## src/rtl/disp_pkg.sv

```systemverilog
// Shared types and constants for the display scheduler and its BCD converter.
// Latency: n/a (declarations and one combinational helper).
// Backpressure: n/a.
package disp_pkg;

    typedef enum logic [1:0] {
        IDLE = 2'd0,
        LOAD = 2'd1,
        CONV = 2'd2,
        SHOW = 2'd3
    } state_t;

    localparam int BIN_W      = 14;
    localparam int BCD_W      = 16;
    localparam int CONV_STEPS = 14;

    localparam logic [BCD_W-1:0] BCD_MAX   = 16'h9999;
    localparam logic [BIN_W-1:0] DEC_LIMIT = 14'd9999;

    // One double-dabble step on {bcd, bin}: add 3 to every BCD nibble >= 5, then shift left.
    function automatic logic [BCD_W+BIN_W-1:0] dd_step(input logic [BCD_W+BIN_W-1:0] s);
        logic [BCD_W+BIN_W-1:0] a;
        a = s;
        for (int k = 0; k < BCD_W / 4; k++) begin
            if (a[BIN_W+4*k +: 4] >= 4'd5) begin
                a[BIN_W+4*k +: 4] = a[BIN_W+4*k +: 4] + 4'd3;
            end
        end
        return {a[BCD_W+BIN_W-2:0], 1'b0};
    endfunction

endpackage

```

## src/rtl/disp_sched_if.sv

```systemverilog
// Requester-side bundle of the display scheduler plus its display-driver outputs.
// Latency: n/a (wiring only).
// Backpressure: req is a level held until done; there is no other stall path.
interface disp_sched_if #(
    parameter int NREQ = 4
);
    logic [NREQ-1:0]    req;
    logic [16*NREQ-1:0] val;
    logic [NREQ-1:0]    dec;
    logic [NREQ-1:0]    gnt;
    logic [NREQ-1:0]    done;
    logic [15:0]        disp_x;
    logic [3:0]         disp_aen;
    logic               busy;

    modport master (
        output req, val, dec,
        input  gnt, done, disp_x, disp_aen, busy
    );

    modport slave (
        input  req, val, dec,
        output gnt, done, disp_x, disp_aen, busy
    );
endinterface

```

## src/rtl/dd_conv.sv

```systemverilog
// Sequential 14-bit binary to 4-digit BCD converter (double-dabble).
// Latency: rdy pulses 14 cycles after start; the first step is folded into the start cycle.
// Backpressure: none; a new start restarts the conversion.
module dd_conv
    import disp_pkg::*;
(
    input  logic             clk,
    input  logic             clr,
    input  logic             start,
    input  logic [BIN_W-1:0] bin,
    output logic [BCD_W-1:0] bcd,
    output logic             rdy
);

    logic [BCD_W+BIN_W-1:0] sh_q;
    logic [3:0]             step_q;
    logic                   run_q;

    // Shift register and step counter; start applies step 1, each following cycle one more.
    always_ff @(posedge clk) begin
        if (clr) begin
            sh_q   <= '0;
            step_q <= 4'd0;
            run_q  <= 1'b0;
            rdy    <= 1'b0;
        end else begin
            rdy <= 1'b0;
            if (start) begin
                sh_q   <= dd_step({{BCD_W{1'b0}}, bin});
                step_q <= 4'd1;
                run_q  <= 1'b1;
            end else if (run_q) begin
                sh_q   <= dd_step(sh_q);
                step_q <= step_q + 4'd1;
                if (step_q == 4'(CONV_STEPS - 1)) begin
                    run_q <= 1'b0;
                    rdy   <= 1'b1;
                end
            end
        end
    end

    assign bcd = sh_q[BCD_W+BIN_W-1:BIN_W];

endmodule

```

## src/rtl/disp_sched.sv

```systemverilog
// Round-robin scheduler sharing one 4-digit 7-seg display among NREQ requesters.
// Latency: gnt 1 cycle after req; display 2 (hex) / 16 (decimal) cycles; done HOLD_CYC later.
// Backpressure: requesters hold req until done; a grant always runs to completion.
module disp_sched
    import disp_pkg::*;
#(
    parameter int NREQ     = 4,
    parameter int HOLD_CYC = 50_000_000
) (
    input  logic         clk,
    input  logic         clr,
    disp_sched_if.slave  bus
);

    localparam int IW = $clog2(NREQ);
    localparam int CW = $clog2(HOLD_CYC + 1);

    state_t            state_q;
    logic [IW-1:0]     last_q;
    logic [CW-1:0]     dwell_q;
    logic              sat_q;
    logic [NREQ-1:0]   gnt_q;
    logic [NREQ-1:0]   done_q;
    logic [15:0]       disp_q;

    logic              found;
    logic [IW-1:0]     pick;
    logic [15:0]       wval;
    logic              wdec;
    logic              conv_start;
    logic [BCD_W-1:0]  conv_bcd;
    logic              conv_rdy;

    // last_q holds the current winner from the grant onwards, so it also selects its inputs.
    assign wval = bus.val[16*last_q +: 16];
    assign wdec = bus.dec[last_q];

    // Round-robin search starting just after the last winner.
    always_comb begin
        int idx;
        found = 1'b0;
        pick  = last_q;
        idx   = 0;
        for (int i = 1; i <= NREQ; i++) begin
            idx = int'(last_q) + i;
            if (idx >= NREQ) begin
                idx = idx - NREQ;
            end
            if (!found && bus.req[idx]) begin
                found = 1'b1;
                pick  = IW'(idx);
            end
        end
    end

    assign conv_start = (state_q == LOAD) && wdec;

    dd_conv u_conv (
        .clk   (clk),
        .clr   (clr),
        .start (conv_start),
        .bin   (wval[BIN_W-1:0]),
        .bcd   (conv_bcd),
        .rdy   (conv_rdy)
    );

    // Main sequencer: arbitrate, load, convert, dwell, then acknowledge.
    always_ff @(posedge clk) begin
        if (clr) begin
            state_q <= IDLE;
            last_q  <= IW'(NREQ - 1);
            dwell_q <= '0;
            sat_q   <= 1'b0;
            gnt_q   <= '0;
            done_q  <= '0;
            disp_q  <= 16'h0000;
        end else begin
            done_q <= '0;
            case (state_q)
                IDLE: begin
                    if (found) begin
                        gnt_q   <= NREQ'(1) << pick;
                        last_q  <= pick;
                        state_q <= LOAD;
                    end
                end
                LOAD: begin
                    sat_q   <= wval[BIN_W-1:0] > DEC_LIMIT;
                    dwell_q <= '0;
                    if (wdec) begin
                        state_q <= CONV;
                    end else begin
                        disp_q  <= wval;
                        state_q <= SHOW;
                    end
                end
                CONV: begin
                    // The display only ever takes the finished (or saturated) result.
                    if (conv_rdy) begin
                        disp_q  <= sat_q ? BCD_MAX : conv_bcd;
                        dwell_q <= '0;
                        state_q <= SHOW;
                    end
                end
                SHOW: begin
                    if (dwell_q == CW'(HOLD_CYC - 1)) begin
                        dwell_q <= '0;
                        gnt_q   <= '0;
                        done_q  <= NREQ'(1) << last_q;
                        state_q <= IDLE;
                    end else begin
                        dwell_q <= dwell_q + CW'(1);
                    end
                end
                default: state_q <= IDLE;
            endcase
        end
    end

    assign bus.gnt      = gnt_q;
    assign bus.done     = done_q;
    assign bus.busy     = (state_q != IDLE);
    assign bus.disp_x   = disp_q;
    assign bus.disp_aen = {|disp_q[15:12], |disp_q[15:8], |disp_q[15:4], 1'b1};

endmodule

```

## src/flat_wrapper.sv

```systemverilog
// flat-port wrapper written by rule: the top's interface ports become plain ports
module disp_sched_flat import disp_pkg::*;
#(
    parameter int NREQ     = 4,
    parameter int HOLD_CYC = 50_000_000
)
  (clk, clr, bus_req, bus_val, bus_dec, bus_gnt, bus_done, bus_disp_x, bus_disp_aen, bus_busy);
  disp_sched_if #(.NREQ(NREQ)) bus_i ();
  input  logic clk;
  input  logic clr;
  input wire logic [$bits(bus_i.req)-1:0] bus_req;
  input wire logic [$bits(bus_i.val)-1:0] bus_val;
  input wire logic [$bits(bus_i.dec)-1:0] bus_dec;
  output wire logic [$bits(bus_i.gnt)-1:0] bus_gnt;
  output wire logic [$bits(bus_i.done)-1:0] bus_done;
  output wire logic [$bits(bus_i.disp_x)-1:0] bus_disp_x;
  output wire logic [$bits(bus_i.disp_aen)-1:0] bus_disp_aen;
  output wire logic [$bits(bus_i.busy)-1:0] bus_busy;
  assign bus_i.req = bus_req;
  assign bus_i.val = bus_val;
  assign bus_i.dec = bus_dec;
  assign bus_gnt = bus_i.gnt;
  assign bus_done = bus_i.done;
  assign bus_disp_x = bus_i.disp_x;
  assign bus_disp_aen = bus_i.disp_aen;
  assign bus_busy = bus_i.busy;
  disp_sched #(.NREQ(NREQ), .HOLD_CYC(HOLD_CYC)) u_core (.clk(clk), .clr(clr), .bus(bus_i));
endmodule
```

## config.mk

```make
export PLATFORM = asap7
export DESIGN_NAME = disp_sched_flat
export DESIGN_NICKNAME = d
export VERILOG_FILES = /design/src/rtl/disp_pkg.sv /design/src/rtl/disp_sched_if.sv /design/src/rtl/dd_conv.sv /design/src/rtl/disp_sched.sv /design/src/flat_wrapper.sv
export SDC_FILE = /design/constraint.sdc
export NUM_CORES = 1
export LEC_CHECK = 0
export ABC_AREA = 1
export BUFFER_PORTS_ARGS = -buffer_cell BUFx4_ASAP7_75t_R
export CAP_MARGIN = 25
export CORE_UTILIZATION = 50
export CORNER = BC
export CTS_CLUSTER_SIZE = 24
export DETAILED_ROUTE_END_ITERATION = 16
export GPL_TIMING_DRIVEN = 0
export PLACE_DENSITY_LB_ADDON = 0.08
export SLEW_MARGIN = 15
export SYNTH_ARGS = -nofsm -noshare
export SYNTH_HDL_FRONTEND = slang
export SYNTH_SLANG_ARGS = --single-unit
```

## constraint.sdc

```tcl
# times in ps, capacitances in fF
create_clock -name clk -period 410 [get_ports clk]
set_clock_uncertainty 20 [all_clocks]
set_input_delay 41 -clock clk [delete_from_list [all_inputs] [get_ports clk]]
set_output_delay 41 -clock clk [all_outputs]
set_load 5 [all_outputs]
```

==> metrics.txt, run 1 <==
outcome completed; post-synthesis cell type with the largest combined area DFFHQNx1; RSZ-0062 raised after global routing false; Worst slew margin about three quarters; Initial Utilization roughly half; TritonRoute pass-1 iters 6; Worst Setup Slack post-DPL 151 ps; GR Layer Usage M4 4.52%; warnings from Yosys 1; core utilization of the finished layout about 60%; Setup crit start kind register; share of post-route cells with drive strength above 1 between 30 and 40%; power per cell area 18100 nW/um2; wire length after detailed routing 2.05 mm; clock tree from TritonCTS done; M3 GRT Util 20.8%; top achievable clock speed 3.73 GHz; setup total negative slack 0 ps; final net count around 930; worst-skew pair later-pin latency between 50 and 60 ps; clk slew on worst S/H paths 24 ps; total number of vias between 6000 and 7000; remaining antenna violation count after routing 0; Tightest Hold Check Type input pin to register; highest-utilization routing layer at the global route stage M2; Max rail drop VDD 0.00413 V; flops & latches, synth 90; highest-count cells in the layout ignoring fill and taps INVx1, BUFx4, DFFHQNx1; worst hold margin between 3 and 4 ps; cell total after placement 935; CTS Buf Count 9; number of buffers on the longest clock path 2; GRT M2 Usage 25.7%; via density per instance just over 7; worst setup slack for register-to-register paths 150 ps; cell chosen for the clock root BUFx4; vias in the first global route 6458; worst setup margin around 140 ps; transition time at the pin with the least slew margin roughly 74 ps; number of buffer cells added on primary ports 100; endpoints failing setup 0; number of cells on the worst hold path 5; wire length of the first global-routing pass 3.23 mm; routability-driven placement congestion ratio between 0.5 and 0.6; synthesized area per cell 0.119 um2; Remaining Overflow, GRT 0; placed cell areas 101 um2; biggest area contributors in the synthesized netlist DFFHQNx1, NOR2x1, NAND2x1, AOI21x1, OAI21x1; mean routed wirelength per cell 2.15 um; nets in the synthesized netlist 813; final hold violations 0; number of rows created at floorplan 48; maximum number of pins on one net before global-route repair 16; die outline height roughly 15 um; data arrival time at the worst-slack endpoint 207 ps; sinks on the clock net 90; final routed DRC violation total 0; crit path max fanout 2; Layout area overhead 16.7%; number of filler cells placed in the layout 956; Yosys cell types 37; final total power 1.86 mW; Max H-tree Level 3; critical path start-end classification register to primary output; synthesized cell area 88.3 um2; cell area after layout 103 um2; die width 15.3 um; number of maximum-capacitance violations 0; Worst setup EP type primary output; # diodes 0; fin crit period 268 ps; area of the die 234 um2; Core Box Area 171 um2; share of Yosys cell area claimed by the top area cell type about 30%; start point of the worst hold path bus_val[31]; period utilisation layout 65.3%; sum of net half-perimeters after detailed placement about 1.6 mm; data required time of the critical path about 350 ps; static leakage 61.9 nW; number of cell instances on the worst register-to-register path 8; hold endpoint u_core.bus.disp_x[15]$_SDFFE_PP0P_; post-CTS setup buffer count 0; overall fraction of global-route tracks in use 11.0%; endpoint of the worst-slack reg-to-reg timing path u_core.u_conv.sh_q[27]$_SDFFE_PP0P_; register area share after synthesis between 20% and 30%; source of the worst register-to-register timing path u_core.last_q[0]$_SDFFE_PP1P_; Iter 0 DRT Violations 173; number of max-slew violations in the final report 0; number of instances in the synthesized netlist 739; non-filler instance count after layout 952; number of placed I/O pins around 100
==> cell families after synthesis <==
| group | Yosys count | synth area share (%) |
|---|---|---|
| and+or+nand+nor | 256 | 27.5 |
| buffers and inverters | 153 | 9.41 |
| DFF | 90 | 29.7 |
| AOI/OAI and AO/OA | 227 | 31.1 |
| xor gates and xnor gates | 12 | 2.18 |
| other | 1 | 0.0495 |
==> timing repair <==
item	CTS	global route
hold endpoints to repair	1	0
hold buffers	1	0
gates resized for setup	0	0
==> layer usage <==
| metal | wire length [um] | part of all wire [%] | up-vias |
|---|---|---|---|
| M7 | 0 | 0 | - |
| M6 | 0 | 0 | 0 |
| M5 | 65 | 3.2 | 0 |
| M4 | 238 | 12 | 67 |
| M3 | 936 | 46 | 376 |
| M2 | 804 | 39 | 3653 |
| M1 | - | - | 2697 |
==> where the power goes <==
part	internal [mW]	leakage [nW]	total (mW)	switching, mW
clock network	0.0808	1.30	0.206	0.125
logic	0.446	45.9	1.13	0.688
registers	0.466	14.7	0.524	0.0582
==> cell usage after synthesis, drive strengths merged <==
library cell	n
INV	116
DFFHQN	90
NOR2	83
NAND2	79
AOI21	43
OAI21	41
BUF	37
AO21	32
OA211	27
AND2	22
AND3	20
AO22	20
OA21	15
OR2	15
AOI22	13
OAI22	12
AOI211	11
AND4	10
XOR2	10
NAND3	9
NOR3	7
OR4	7
OA22	6
AOI221	3
AO221	2
AO32	2
OR3	2
OR5	2
XNOR2	2
TIEHI	1
==> critical path, stage by stage, from the launching register on <==
cell	delay [ps]
DFFHQNx1	45
INVx1	11
OR4x1	30
OR2x2	18
OR5x1	28
BUFx4	23
==> how the worst max path moves through the flow <==
stage / startpoint / to / slack [ps] / cells after the start
finish: u_core.bus.disp_x[14]$_SDFFE_PP0P_ / bus_disp_aen[1] / 142 / 5
CTS: u_core.bus.disp_x[14]$_SDFFE_PP0P_ / bus_disp_aen[1] / 142 / 5
global placement: u_core.last_q[0]$_SDFFE_PP1P_ / u_core.u_conv.sh_q[27]$_SDFFE_PP0P_ / 153 / 8
detailed placement: u_core.last_q[0]$_SDFFE_PP1P_ / u_core.u_conv.sh_q[27]$_SDFFE_PP0P_ / 151 / 8
floorplan: u_core.bus.disp_x[13]$_SDFFE_PP0P_ / bus_disp_aen[1] / 173 / 4
global route: u_core.bus.disp_x[13]$_SDFFE_PP0P_ / bus_disp_aen[1] / 136 / 5
==> state kept, by name, summed over array words and instances (netlist names) <==
signal / count
u_core.bus.disp_x: 16
u_core.bus.done: 4
u_core.bus.gnt: 4
u_core.dwell_q: 26
u_core.last_q: 2
u_core.sat_q: 1
u_core.state_q: 2
u_core.u_conv.rdy: 1
u_core.u_conv.run_q: 1
u_core.u_conv.sh_q: 29
u_core.u_conv.step_q: 4
==> cell type report <==
cell class                 count  area, um2  share of cell area, %
clock inverter                 5      0.452                  0.439
multi-input combinational    495       53.7                   52.1
buffer                        37       3.12                   3.03
sequential                    90       26.2                   25.5
tie                            1     0.0437                 0.0424
tap                           96       2.80                   2.72
clock buffer                  11       1.22                   1.19
inverter                     116       5.19                   5.04
timing repair buffer         101       10.3                   9.97
(Power assumes the default switching activity.)
==> run 2, diff against run 1 <==
- ABC_AREA: 1 -> 0
- clock period: 410 -> 259 ps (I/O delays scaled with it)
==> run 2 against run 1 <==
Compared with the run above: non-clock buffer count grew 25; utilization increased by 1.7 points; hold slack worse by 1.7 ps; critical endpoint is now u_core.bus.done[2]$_SDFF_PP0_.
==> metrics.txt, run 2 <==
sum of net half-perimeters after detailed placement 1.50 mm (-8.8%); RSZ-0062 raised after global routing true; Max rail drop VDD 0.00509 V (+23%); wire length after detailed routing 1.95 mm (-4.9%); register area share after synthesis 32.3% (+2.5 points); period utilisation layout between 90% and 100%; power per cell area 17400 nW/um2 (-3.6%); final routed DRC violation total 0 (unchanged); Most used DFF post-synth DFFHQNx1; cell internal pwr 1.11 mW (+12%); number of placed I/O pins 103 (unchanged); Max H-tree Level 3 (unchanged); CP Cell Sequence BUFx6f > OR5x1 > BUFx3 > OR3x2 > OR2x2 > OR3x1 > OR3x1 > NOR2x1; remaining antenna violation count after routing 0 (unchanged); Remaining Overflow, GRT 0 (unchanged); number of buffer cells added on primary ports 101 (+1.0%); endpoint of the worst setup timing path u_core.bus.done[2]$_SDFF_PP0_; number of filler cells placed in the layout 875 (-8.5%); top achievable clock speed 3.92 GHz; nets in the synthesized netlist 761 (-6.4%); flops & latches, synth 90 (unchanged); data required time of the critical path 278 ps (-71 ps); fraction of power consumed by the clock network 21.7% (+11 points); worst setup slack for register-to-register paths 4 ps (-146 ps); number of cell instances on the worst register-to-register path 8 (unchanged); P_sw 0.588 mW (-32%); Worst slew margin 76.8% (-0.14 points); routability-driven placement congestion ratio 0.569 (-2.0%); share of Yosys cell area claimed by the top area cell type 32.3% (+2.5 points); non-filler instance count after layout 908 (-4.6%); vias in the first global route 6162 (-4.6%); wire length of the first global-routing pass 3.04 mm (-5.9%); mean routed wirelength per cell 2.14 um (-0.28%); most instantiated library cell after synthesis DFFHQNx1; slowest cell on the critical path DFFHQNx1; final net count 885 (-4.3%); total number of vias 6596 (-2.9%); biggest area contributors in the synthesized netlist DFFHQNx1, OA211x2, NAND2x1, OA21x2, INVx1; maximum number of pins on one net before global-route repair 15 (-1); # diodes 0 (unchanged); CTS Buf Count 9 (unchanged); worst hold margin 1.69 ps (-1.67 ps); via density per instance 7.26 (+1.8%); setup total negative slack 0 ps (unchanged); Core Box Area 158 um2 (-8.1%); final hold violations 0 (unchanged); sequential group share of total power 37.3% (+9.2 points); clock tree from TritonCTS done; fin crit period ~260 ps; core utilization of the finished layout 61.8% (+1.7 points); Tightest Hold Check Type input pin to register; fraction of power spent switching nets 34.6% (-12 points); share of async-settable or async-resettable flops after synthesis 0% (unchanged); Layout area overhead 19.8%; clk slew on worst S/H paths 22 ps (-2 ps); Reg with most FFs u_core.u_conv.sh_q; Iter 0 DRT Violations 133 (-23%); most common cell after layout, fill and taps aside BUFx4; synthesized cell area 81.3 um2 (-7.9%); cell total after placement 880 (-5.9%); Initial Utilization 51.6% (+0.11 points); sinks on the clock net 90 (unchanged); number of max-slew violations in the final report 0 (unchanged); crit path max fanout 5 (+3); Yosys cell types 34 (-8.1%); outcome completed; final total power 1.70 mW (-8.9%); static leakage 63.0 nW (+1.8%); slowest stage delay, CP 40 ps (-5 ps); Worst setup EP type register; endpoints failing setup 0 (unchanged); source of the critical timing path u_core.dwell_q[0]$_SDFFE_PP0P_; worst-skew pair later-pin latency 50 ps (-2 ps); number of flip-flops in the largest register 29 (unchanged); cell mode on critical path OR3x1; number of buffers on the longest clock path 2 (unchanged); TritonRoute pass-1 iters 4 (-2); number of rows created at floorplan 46 (-4.2%); number of maximum-capacitance violations 0 (unchanged); share of post-route cells with drive strength above 1 41.1% (+10 points); critical path start-end classification register to register; transition time at the pin with the least slew margin 74.3 ps (+0.459 ps); source of the worst register-to-register timing path u_core.dwell_q[0]$_SDFFE_PP0P_; warnings from Yosys 1 (unchanged); number of instances in the synthesized netlist 687 (-7.0%); endpoint of the worst-slack reg-to-reg timing path u_core.bus.done[2]$_SDFF_PP0_; cell chosen for the clock root BUFx4; die outline height 14.8 um (-3.5%); overall fraction of global-route tracks in use 11.1% (+0.13 points); synthesized area per cell 0.118 um2 (-0.90%); area of the die 218 um2 (-6.9%); highest-count cells in the layout ignoring fill and taps BUFx4, INVx1, DFFHQNx1; proportion of power drawn by combinational gates 41.0% (-20 points); post-synthesis cell type with the largest combined area DFFHQNx1; most used standard cells in the synthesized netlist DFFHQNx1, INVx1, NAND2x1; Setup crit start kind register; die width 14.8 um (-3.5%); data arrival time at the worst-slack endpoint 274 ps (+68 ps)
run 2: changes by cell type in the layout (fill, tap and decap cells not counted), moves of 9 or more:
cell     previous run  this run
OA211x2            27        48
OR3x1               2        36
OAI21x1            41        30
AOI22x1            13         0
BUFx2              32        50
INVx1             109        89
NAND2x1            75        58
AOI21x1            43        16
AO21x1             31        42
AO22x1             20         1
AND3x1             20        29
OA21x2             15        43
NOR2x1             80        28
BUFx3               0        11
run 2: logic make-up after synthesis:
logic type / Yosys count / synth area share [%]
AND/OR/NAND/NOR: 231 / 25.9
AO/OA/AOI/OAI: 215 / 30.3
buffers and inverters: 140 / 9.52
flip-flops: 90 / 32.3
XOR/XNOR: 10 / 1.99
other: 1 / 0.0538
run 2: worst max-delay path: cells and delay by family, from the launching register on:
family	cells	cell delay [ps]
buffers and inverters	2	33
DFF	1	40
and+or+nand+nor	6	149
run 2: how the worst min path moves through the flow:
stage	start	to	slack (ps)	cells after the start
6_report	bus_req[1]	u_core.last_q[1]$_SDFFE_PP1P_	2	4
5_1_grt	bus_req[1]	u_core.last_q[1]$_SDFFE_PP1P_	0.1	4
4_1_cts	bus_req[1]	u_core.last_q[1]$_SDFFE_PP1P_	0.01	4
3_5_place_dp	u_core.dwell_q[23]$_SDFFE_PP0P_	u_core.dwell_q[23]$_SDFFE_PP0P_	18	1
3_3_place_gp	u_core.dwell_q[23]$_SDFFE_PP0P_	u_core.dwell_q[23]$_SDFFE_PP0P_	16	1
2_1_floorplan	u_core.dwell_q[23]$_SDFFE_PP0P_	u_core.dwell_q[23]$_SDFFE_PP0P_	15	1
run 2: per-stage QoR:
step	setup slack (ps)	instance area, um2
floorplan	-9.75	81.3
global placement	-21.0	94.3
detailed placement	-21.7	94.3
CTS	-2.68	97.1
global route	-1.27	97.4
finish	3.97	97.4
run 2: layout make-up:
cell class	instances	area (um2)	share of cell area, %
Clock buffer	14	1.81	1.86
Tap cell	92	2.68	2.75
Inverter	90	3.95	4.06
Timing Repair Buffer	114	11.5	11.8
Buffer	49	3.72	3.82
Sequential cell	90	26.3	27.0
Clock inverter	2	0.175	0.180
Multi-Input combinational cell	456	47.3	48.6
Tie cell	1	0.0437	0.0449
run 2: metal layers:
layer	vias up	routed length (um)	global-route usage, %
M1	2601	-	-
M2	3543	751	24.9
M3	397	932	21.8
M4	53	216	4.35
M5	2	44	2.88
M6	0	0	0
M7	-	0	0
run 2: timing repair:
item                                    4_1_cts  5_1_grt
setup buffers                                 7        4
gates resized for setup                       2        4
pin swaps                                     6       12
endpoints found under the setup margin        5       11
hold buffers                                  2        0
hold endpoints to repair                      7        0
run 2: power by group through the flow:
| stage | clock (mW) | sequential (mW) | combinational (mW) |
|---|---|---|---|
| floorplan | 0 | 0.651 | 0.533 |
| global placement | 0 | 0.655 | 0.683 |
| detailed placement | 0 | 0.656 | 0.688 |
| CTS | 0.370 | 0.634 | 0.695 |
| global route | 0.387 | 0.636 | 0.724 |
| finish | 0.369 | 0.633 | 0.697 |
